## config.mk

```make
export PLATFORM = asap7
export DESIGN_NAME = uart_hex_digest_rx
export DESIGN_NICKNAME = d
export VERILOG_FILES = /design/src/rtl/uart_hex_digest_rx_pkg.sv /design/src/rtl/uart_hex_digest_rx_ascii_hex_nibble.sv /design/src/rtl/uart_hex_digest_rx.sv
export SDC_FILE = /design/constraint.sdc
export NUM_CORES = 1
export LEC_CHECK = 0
export BUFFER_PORTS_ARGS = -buffer_cell BUFx2_ASAP7_75t_R
export CORE_MARGIN = 1
export CORE_UTILIZATION = 45
export CORNER = BC
export CTS_CLUSTER_SIZE = 8
export DETAILED_ROUTE_END_ITERATION = 16
export GPL_ROUTABILITY_DRIVEN = 1
export PLACE_DENSITY = 0.65
export SYNTH_ARGS = -nofsm -noshare
export SYNTH_HDL_FRONTEND = slang
export SYNTH_SLANG_ARGS = --single-unit
```

## constraint.sdc

```tcl
# times in ps, capacitances in fF
create_clock -name Clk -period 405 [get_ports Clk]
set_input_delay 20.25 -clock Clk [delete_from_list [all_inputs] [get_ports Clk]]
set_output_delay 20.25 -clock Clk [all_outputs]
set_load 1 [all_outputs]
```

## src/rtl/uart_hex_digest_rx_pkg.sv

```systemverilog
// Shared definitions for the ASCII-hex digest receive path: line-control
// characters and the parser state encoding.
package uart_hex_digest_rx_pkg;

  localparam logic [7:0] ASCII_LF = 8'h0A;
  localparam logic [7:0] ASCII_CR = 8'h0D;

  typedef enum logic {
    S_COLLECT = 1'b0,
    S_DRAIN   = 1'b1
  } state_t;

endpackage

```

## src/rtl/uart_hex_digest_rx_ascii_hex_nibble.sv

```systemverilog
// Combinational ASCII hex digit decoder: '0'-'9', 'a'-'f', 'A'-'F' -> 0..15.
// Zero latency; no flow control.
module ascii_hex_nibble (
  input  logic [7:0] ch,
  output logic [3:0] nib,
  output logic       is_hex
);

  always_comb begin
    nib    = 4'd0;
    is_hex = 1'b0;
    if (ch >= 8'h30 && ch <= 8'h39) begin
      nib    = ch[3:0];
      is_hex = 1'b1;
    end else if ((ch >= 8'h61 && ch <= 8'h66) || (ch >= 8'h41 && ch <= 8'h46)) begin
      // Low nibble of 'a'/'A' is 1, so +9 lands on 10.
      nib    = ch[3:0] + 4'd9;
      is_hex = 1'b1;
    end
  end

endmodule

```

## src/rtl/uart_hex_digest_rx.sv

```systemverilog
// Assembles NCHARS ASCII hex digits (MSN first, LF-terminated) from UART RX bytes into a value.
// Results/errors registered 1 clock after the rx_done rising edge; no backpressure, bytes are never stalled.
module uart_hex_digest_rx
  import uart_hex_digest_rx_pkg::*;
#(
  parameter int          NCHARS  = 64,
  parameter logic [31:0] TIMEOUT = 32'd50_000_000,
  localparam int         DATA_W  = NCHARS * 4
) (
  input  logic              Clk,
  input  logic              Rst_n,
  input  logic              rx_done,
  input  logic [7:0]        rx_data,
  input  logic              clear,
  output logic [DATA_W-1:0] value,
  output logic              value_valid,
  output logic              err_char,
  output logic              err_len,
  output logic              err_timeout,
  output logic              busy,
  output logic [6:0]        char_count
);

  localparam logic [6:0] FULL = 7'(NCHARS);

  state_t            state, state_d;
  logic              rx_done_q;
  logic [DATA_W-1:0] shreg, shreg_d, value_d;
  logic [6:0]        count_d;
  logic [31:0]       timer, timer_d;
  logic              vv_d, ec_d, el_d, et_d;
  logic              accept, timeout_hit;
  logic [3:0]        nib;
  logic              is_hex;

  ascii_hex_nibble u_nib (
    .ch     (rx_data),
    .nib    (nib),
    .is_hex (is_hex)
  );

  assign accept      = rx_done & ~rx_done_q;
  assign busy        = (char_count != 7'd0) || (state == S_DRAIN);
  assign timeout_hit = (TIMEOUT != 32'd0) && busy && (timer == TIMEOUT - 32'd1);

  always_comb begin
    state_d = state;
    count_d = char_count;
    shreg_d = shreg;
    value_d = value;
    vv_d    = 1'b0;
    ec_d    = 1'b0;
    el_d    = 1'b0;
    et_d    = 1'b0;
    timer_d = busy ? timer + 32'd1 : 32'd0;

    if (clear) begin
      state_d = S_COLLECT;
      count_d = 7'd0;
      timer_d = 32'd0;
    end else if (accept) begin
      // A byte in the timeout cycle takes precedence over the timeout.
      timer_d = 32'd0;
      if (rx_data == ASCII_CR) begin
        state_d = state;
      end else if (state == S_DRAIN) begin
        if (rx_data == ASCII_LF) state_d = S_COLLECT;
      end else if (is_hex) begin
        if (char_count == FULL) begin
          el_d    = 1'b1;
          count_d = 7'd0;
          state_d = S_DRAIN;
        end else begin
          shreg_d = {shreg[DATA_W-5:0], nib};
          count_d = char_count + 7'd1;
        end
      end else if (rx_data == ASCII_LF) begin
        if (char_count == FULL) begin
          value_d = shreg;
          vv_d    = 1'b1;
        end else if (char_count != 7'd0) begin
          el_d = 1'b1;
        end
        count_d = 7'd0;
      end else begin
        ec_d    = 1'b1;
        count_d = 7'd0;
        state_d = S_DRAIN;
      end
    end else if (timeout_hit) begin
      et_d    = 1'b1;
      count_d = 7'd0;
      state_d = S_COLLECT;
      timer_d = 32'd0;
    end
  end

  always_ff @(posedge Clk or negedge Rst_n) begin
    if (!Rst_n) begin
      state       <= S_COLLECT;
      rx_done_q   <= 1'b1;
      char_count  <= 7'd0;
      shreg       <= '0;
      value       <= '0;
      timer       <= 32'd0;
      value_valid <= 1'b0;
      err_char    <= 1'b0;
      err_len     <= 1'b0;
      err_timeout <= 1'b0;
    end else begin
      state       <= state_d;
      rx_done_q   <= rx_done;
      char_count  <= count_d;
      shreg       <= shreg_d;
      value       <= value_d;
      timer       <= timer_d;
      value_valid <= vv_d;
      err_char    <= ec_d;
      err_len     <= el_d;
      err_timeout <= et_d;
    end
  end

endmodule

```

==> run summary, run 1 <==
Final Power = 4560 uW
first-pass GRT wire length = 11500 um
Layout Area Growth over Synthesis = 21.6%
share of cells above drive strength 1 = 0.174
Seq cells post-synth = 557
Critical Path RT = 458 ps
Buf/Inv on CP = 2
critical path arrival = 478 ps
gr usage total = 0.0994
Worst Skew = 8.73 ps
async set-reset flop share out of synthesis = 1.00
Tmin final = 425 ps
setup ws final = -20.2 ps
synthesis warning total = 1
Cell variety after synth = 32
# DRC = 0
XOR/XNOR share of the synthesized area = 0.00279
Slew Limit Headroom = -0.00792
routability congestion estimate from global placement = 0.557
Skew-Pair Late Insertion Delay = 76 ps
run status = finished, violations left
GR Util M4 = 0.0240
Clock Root Buffer = BUFx8
reg2reg path depth = 7
vias in the first global route = 20390
unrepaired setup endpoints after global routing = false
Cell Area, Placed = 390 um^2
CTS hold repair buffers = 25
Layout fillers = 3715
Top-Level Pins = 280
Reg2Reg Capture Point = shreg[67]
reg-to-reg startpoint = char_count[1]
Die Width = 29.7 um
Final Hold Violating Endpoints = 0
Final Non-Filler Cells = 3053
Clock Sink Count = 557
pwr/cell area = 10900 nW/um^2
Final Setup Violations = 46
Final HPWL DP = 4740 um
Worst-path clk slew = 8 ps
area leader, netlist = DFFASRHQNx1
Worst path slowest cell = DFFASRHQNx1
sequential element share of the synthesized area = 0.613
Nets = 2805
startpoint types = flop
Post-synth top cells = DFFASRHQNx1, AND3x1, INVx1
per-cell routed wire length = 2.42 um
busiest grt layer = M2
critical path cell sequence = AND4x1 > AND3x1 > AOI211x1 > BUFx24 > BUFx16f > AND3x1 > AOI21x1
Worst-Margin Slew = 323 ps
ys flop type = DFFASRHQNx1
Final period util = 1.05
Fmax = 2350 MHz
core area = 760 um^2
Rows = 102
cell mode on critical path = AND3x1
drt pass-1 iters = 4
final wirelength = 7400 um
TritonCTS buffer count = 79
top cells by area, synth = DFFASRHQNx1, AOI22x1, AOI21x1
Post-Syn Area = 345 um^2
Initial DRC Count = 580
post-synthesis adder-cell area fraction = 0
syn avg cell area = 0.177 um^2
simple logic cell fraction of the synthesized area = 0.104
top-area cell type share of the netlist area = 0.613
worst-path fanout max = 130
ANT nets after route = 0
placed cell count = 2940
largest net degree at the start of global routing = 258
M3 Track Usage GR = 0.203
via count = 22654
count leader, synth = DFFASRHQNx1
worst reg-to-reg setup slack = -20 ps
Die Height = 29.7 um
Worst Setup End Kind = flop
CTS tree = built
Final Cell Area = 419 um^2
Crit path largest cell delay = 55 ps
CTS H-tree depth = 3
Longest Clk Path Bufs = 3
post-cts repair resize count = 0
post-CTS setup buffer count = 0
full die area = 880 um^2
Worst path top cell family by delay = simple AND/OR/NAND/NOR gates
Port Buffers = 279
M2 GRT Util = 0.238
failing checks = slew limit, setup timing
Place WS = 103 ps
critical path depth in cells = 7
gr ovfl total = 0
Setup CP Type = flop to flop
HP Class = input port to asynchronous set/reset pin
final slew viol count = 11
Compound-Gate Fraction of Synth Area = 0.208
initial core utilization = 0.453
Mapped Cells = 1951
drt via density = 7.42
leakage power = 0.258 uW
Max rail drop VDD = 4.73 mV
Max Cap Viol = 0
ANT cells = 0
largest family of logic cells by synthesized area = compound AO/OA/AOI/OAI gates
==> per-layer routing <==
metal | share of wire | wire length [um]
M2 | 0.37 | 2710
M3 | 0.51 | 3800
M4 | 0.089 | 658
M5 | 0.031 | 227
M6 | 0 | 0
M7 | 0 | 0
==> cell families (layout without fill, tap and decap cells) <==
family | count (synthesis) | count (layout)
compound gates | 552 | 552
xor+xnor | 6 | 6
buf+inv | 437 | 727
flops | 557 | 557
other cells | 1 | 557
simple gates | 398 | 398
==> report_power, final <==
part | internal [uW] | total (uW) | leakage (uW) | switching, uW
Sequential | 1750 | 1760 | 0.0713 | 8.70
Combinational | 25.9 | 150 | 0.161 | 124
Clock | 1740 | 2650 | 0.0256 | 910
==> layout by cell type, fill, tap and decap left out, drive strengths merged <==
master	count
OA21	6
AO221	1
AO32	3
AOI211	1
AO21	13
DFFASRHQN	557
NAND3	1
AO22	1
AOI22	257
OR2	11
AND2	15
OR5	8
AOI21	258
NOR3	4
AND5	4
CKINVDC	2
TIEHI	557
OR4	11
NOR2	5
XOR2	4
XNOR2	2
OAI21	9
OR3	17
NAND2	27
AND3	289
AND4	6
INV	287
OA211	3
BUF	438
==> cell type report <==
cell class,instances,area [um^2],share of cell area
Sequential cell,557,211,0.504
Tie cell,557,24.4,0.0582
Timing Repair Buffer,356,29.1,0.0695
Clock buffer,82,24.9,0.0595
Multi-Input combinational cell,956,108,0.259
Inverter,286,12.5,0.0299
Tap cell,256,7.46,0.0178
Clock inverter,3,0.904,0.00216
==> worst max-delay path by stage <==
stage,from,to,slack (ps)
after global routing,char_count[1],shreg[67],16
after global placement,rx_data[7],value[125],107
after detailed placement,rx_data[7],value[125],103
final,char_count[1],shreg[67],-20
after floorplan,timer[0],timer[31],148
after CTS,char_count[1],shreg[3],107
==> sequential cells by signal, indices dropped and copies added, names as in the netlist <==
| signal | flops |
|---|---|
| err_timeout | 1 |
| timer | 32 |
| value | 256 |
| char_count | 7 |
| err_len | 1 |
| shreg | 256 |
| state | 1 |
| value_valid | 1 |
| rx_done_q | 1 |
| err_char | 1 |
==> metrics by stage <==
stage	setup TNS [ps]	util	hold slack [ps]
after CTS	0	0.550	0.859
after detailed placement	0	0.514	23.6
after floorplan	0	-	-5.54
after global placement	0	0.514	23.7
after global routing	0	0.551	1.67
final	-660	0.551	3.29
==> worst min-delay path: stages <==
cell    delay (ps)
BUFx2           10
BUFx2           11
BUFx2           12
BUFx8           19
BUFx6f          26
Power figures use the tool's default switching activity.
==> run 2: changes to the inputs <==
- ABC_AREA: not set -> 1
==> run summary, run 2 <==
count leader, synth = DFFASRHQNx1
ys flop type = DFFASRHQNx1
Worst path slowest cell = DFFASRHQNx1
critical path cell sequence = NAND2x1 > OR4x1 > OAI21x1 > INVx3 > NAND2x2 > BUFx24 > NAND2x1 > OA21x2
Tmin final = 326 ps
Cell Area, Placed = 418 um^2
Cell variety after synth = 27
drt pass-1 iters = 4
share of cells above drive strength 1 = 0.186
Slew Limit Headroom = 0.183
synthesis warning total = 1
post-CTS setup buffer count = 0
Clock Sink Count = 557
Port Buffers = 279
worst reg-to-reg setup slack = 79 ps
Layout Area Growth over Synthesis = 20.8%
top cells by area, synth = DFFASRHQNx1, NAND2x1, OAI21x1
final slew viol count = 0
async set-reset flop share out of synthesis = 1.00
worst-path fanout max = 83
top-area cell type share of the netlist area = 0.572
CTS tree = built
Worst-path clk slew = 9 ps
routability congestion estimate from global placement = 0.552
cell mode on critical path = NAND2x1
Top-Level Pins = 280
Fin Setup TNS = 0 ps
# DRC = 0
gr ovfl total = 0
Longest Clk Path Bufs = 3
most frequent cells in the layout = DFFASRHQNx1, TIEHIx1, NAND2x1
unrepaired setup endpoints after global routing = false
Post-Route Utilization = 0.550
final wirelength = 7030 um
Setup CP Type = flop to flop
DR WL M3 = 3560 um
Final Cell Area = 446 um^2
per-cell routed wire length = 1.97 um
Compound-Gate Fraction of Synth Area = 0.157
reg2reg path depth = 8
Fmax = 3060 MHz
Die Width = 30.7 um
leakage power = 0.218 uW
full die area = 939 um^2
Final HPWL DP = 4950 um
pwr/cell area = 12200 nW/um^2
vias in the first global route = 21381
Final Hold Violating Endpoints = 0
Flop pwr share = 0.395
syn avg cell area = 0.152 um^2
ANT cells = 0
clock power share = 0.493
Logic pwr share = 0.112
Nets = 3315
Critical Path RT = 463 ps
Worst-Margin Slew = 262 ps
Buf/Inv on CP = 2
critical path arrival = 385 ps
Max rail drop VDD = 6.17 mV
sequential element share of the synthesized area = 0.572
Crit. Startpoint = char_count[4]
simple logic cell fraction of the synthesized area = 0.183
run status = complete, no violations
Worst Setup End Kind = flop
startpoint types = flop
routed wl M4 = 590 um
core area = 811 um^2
Skew-Pair Late Insertion Delay = 79 ps
TritonCTS buffer count = 79
Final Setup Violations = 0
XOR/XNOR share of the synthesized area = 0.00391
largest family of logic cells by synthesized area = simple AND/OR/NAND/NOR gates
Top Registers = shreg (256), value (256), timer (32)
initial core utilization = 0.455
critical path depth in cells = 8
Worst path top cell family by delay = simple AND/OR/NAND/NOR gates
Post-Syn Area = 369 um^2
drt via density = 6.40
Max Cap Viol = 0
Sw Share = 0.283
Worst Skew = 11.5 ps
Psw = 1550 uW
ANT nets after route = 0
first-pass GRT wire length = 11200 um
post-synthesis adder-cell area fraction = 0
Initial DRC Count = 521
Rows = 105
Pint = 3920 uW
via count = 22870
Post-synth top cells = DFFASRHQNx1, NAND2x1, INVx1
gr usage total = 0.0910
reg-to-reg startpoint = char_count[4]
Seq cells post-synth = 557
Mapped Cells = 2429
Final period util = 0.806
HP Class = input port to asynchronous set/reset pin
Die Height = 30.7 um
area leader, netlist = DFFASRHQNx1
CTS H-tree depth = 3
Clock Root Buffer = BUFx8
Reg2Reg Capture Point = shreg[102]
Crit path largest cell delay = 52 ps
M2 WL = 2660 um
largest net degree at the start of global routing = 101
[run 2: through the flow]
step / power (uW) / hold slack, ps / instances / worst slack (ps)
finish: 5470 / 1.71 / 3572 / 78.7
CTS: 5500 / 0.106 / 3572 / 113
global placement: 2780 / 24.4 / 3457 / 116
detailed placement: 2790 / 24.7 / 3457 / 119
global route: 5630 / 2.40 / 3572 / 78.8
floorplan: 2650 / -5.54 / 2985 / 176
[run 2: what timing repair did]
action,4_1_cts,5_1_grt
hold endpoints to repair,144,0
endpoints found under the setup margin,0,0
hold buffers,28,0
resized for setup,0,0
[run 2: kinds of logic after synthesis]
kind of cell | count (synthesis)
buf+inv | 567
xor+xnor | 9
compound gates | 548
flops | 557
other cells | 1
simple gates | 747
[run 2: final cells by class]
cell class	count	area, um^2
Inverter	445	19.5
Tap cell	263	7.67
Fill cell	4138	365
Clock buffer	82	24.9
Multi-Input combinational cell	1304	127
Tie cell	557	24.4
Clock inverter	5	1.84
Timing Repair Buffer	359	29.7
Sequential cell	557	211
[run 2: worst max-delay path by stage]
stage	slack (ps)	to
after detailed placement	119	shreg[101]
after global routing	79	shreg[78]
after CTS	113	shreg[101]
after floorplan	176	timer[6]
final	79	shreg[102]
after global placement	116	shreg[101]
[run 2: power groups by stage]
stage	combinational, uW	clock (uW)	sequential, uW
6_report	613	2690	2160
5_1_grt	649	2800	2180
4_1_cts	612	2720	2160
3_5_place_dp	601	0	2180
3_3_place_gp	593	0	2180
2_1_floorplan	518	0	2140
[run 2: worst reg2reg max path, stage by stage, from the launching register on]
cell         delay [ps]
DFFASRHQNx1          52
NAND2x1              20
OR4x1                17
OAI21x1              25
INVx3                19
NAND2x2              34
BUFx24               44
NAND2x1              76
OA21x2               19
[run 2: layer usage]
| metal | share of wire | GRT usage |
|---|---|---|
| M7 | 0 | 0 |
| M6 | 0 | 0 |
| M5 | 0.031 | 0.0220 |
| M4 | 0.084 | 0.0232 |
| M3 | 0.51 | 0.188 |
| M2 | 0.38 | 0.214 |
==> run 3: changes to the inputs <==
- ABC_AREA: 1 -> 0
- clock period: 405 -> 320 ps (I/O delays scaled with it)
==> run summary, run 3 (synthesis results as in run 1) <==
run status = complete, no violations
share of cells above drive strength 1 = 0.182
gr ovfl total = 0
HP Class = input port to asynchronous set/reset pin
CTS H-tree depth = 3
most frequent cells in the layout = DFFASRHQNx1, TIEHIx1, BUFx2
Layout Area Growth over Synthesis = 21.9%
Fin Setup TNS = 0 ps
post-cts repair resize count = 0
Final HPWL DP = 4990 um
Top Registers = shreg (256), value (256), timer (32)
initial core utilization = 0.453
core area = 760 um^2
Die Width = 29.7 um
via count = 22935
Tmin final = 297 ps
Sw Share = 0.228
pwr/cell area = 13700 nW/um^2
Worst Skew = 8.18 ps
Max Cap Viol = 0
Clock Root Buffer = BUFx8
Nets = 2832
drt via density = 7.45
Top-Level Pins = 280
Final Non-Filler Cells = 3080
worst-path fanout max = 42
per-cell routed wire length = 2.42 um
vias in the first global route = 20798
Longest Clk Path Bufs = 3
Final Setup Violations = 0
Psw = 1310 uW
Flop pwr share = 0.389
routability congestion estimate from global placement = 0.569
unrepaired setup endpoints after global routing = false
Worst-path clk slew = 8 ps
final wirelength = 7450 um
Die Height = 29.7 um
Worst-Margin Slew = 275 ps
Worst Setup End Kind = flop
CTS tree = built
Clock Sink Count = 557
Fmax = 3370 MHz
startpoint types = flop
clock power share = 0.578
Final Hold Violating Endpoints = 0
drt pass-1 iters = 4
Critical Path RT = 387 ps
ANT nets after route = 0
critical path arrival = 364 ps
Setup CP Type = flop to flop
Final period util = 0.928
post-CTS setup buffer count = 0
Logic pwr share = 0.033
# DRC = 0
largest net degree at the start of global routing = 102
full die area = 880 um^2
Skew-Pair Late Insertion Delay = 75 ps
first-pass GRT wire length = 11700 um
ANT cells = 0
gr usage total = 0.101
TritonCTS buffer count = 79
placed cell count = 2968
leakage power = 0.259 uW
Slew Limit Headroom = 0.139
final slew viol count = 0
Max rail drop VDD = 6.88 mV
Final Power = 5740 uW
Port Buffers = 279
Initial DRC Count = 732
Pint = 4430 uW
Rows = 102
-- run 3: cell count changes in the layout (fill, tap and decap cells not counted), sizes merged, moves of 157 or more --
cell	before	now
NAND2	462	27
INV	446	289
AOI21	4	258
OAI21	273	9
AND3	34	289
NOR2	192	5
AOI22	0	257
-- run 3: metal layers --
| layer | wire, um | GRT usage | vias up |
|---|---|---|---|
| M5 | 233 | 0.0252 | 0 |
| M3 | 3780 | 0.204 | 1559 |
| M1 | - | - | 7801 |
| M2 | 2740 | 0.244 | 13291 |
| M7 | 0 | 0 | - |
| M6 | 0 | 0 | 0 |
| M4 | 690 | 0.0237 | 284 |
-- run 3: final timing paths --
kind                               start       endpoint  slack [ps]  depth (start not counted)
max                        char_count[1]  char_count[5]          23                          8
min                                Rst_n     shreg[138]           6                          5
max reg2reg                char_count[1]  char_count[5]          23                          8
min reg2reg                     shreg[2]       value[2]          34                          1
max in group asynchronous          Rst_n      value[54]         175                          6
min in group Clk              rx_data[0]       shreg[0]           7                          5
-- run 3: area by class of cell --
| class | count | area, um^2 |
|---|---|---|
| Clock inverter | 4 | 0.816 |
| Clock buffer | 81 | 24.6 |
| Fill cell | 3786 | 340 |
| Multi-Input combinational cell | 956 | 108 |
| Tap cell | 256 | 7.46 |
| Timing Repair Buffer | 383 | 30.7 |
| Inverter | 286 | 12.5 |
| Sequential cell | 557 | 211 |
| Tie cell | 557 | 24.4 |
-- run 3: timing repair --
item | CTS | global route
hold endpoints to repair | 248 | 0
endpoints found under the setup margin | 0 | 0
hold buffers | 27 | 0
-- run 3: power groups by stage --
| stage | Clock (uW) | Sequential [uW] | Combinational, uW |
|---|---|---|---|
| 2_1_floorplan | 0 | 2260 | 114 |
| 3_3_place_gp | 0 | 2260 | 179 |
| 3_5_place_dp | 0 | 2260 | 180 |
| 4_1_cts | 3350 | 2230 | 188 |
| 5_1_grt | 3440 | 2230 | 205 |
| 6_report | 3320 | 2230 | 191 |
-- run 3: through the flow --
step	util	hold WS (ps)	worst slack [ps]	instance area [um^2]
after floorplan	-	-9.79	62.6	369
after global placement	0.517	18.5	45.9	393
after detailed placement	0.517	18.4	38.7	393
after CTS	0.553	0.859	32.8	420
after global routing	0.553	2.61	21.4	420
final	0.553	5.56	23.1	420
-- run 3: critical path, stage by stage (launching register included) --
cell and delay [ps]:
DFFASRHQNx1 54, AND4x1 38, AND3x1 29, AOI211x1 18
BUFx6f 32, BUFx3 36, AO21x1 22, AO21x1 15
AO32x1 21
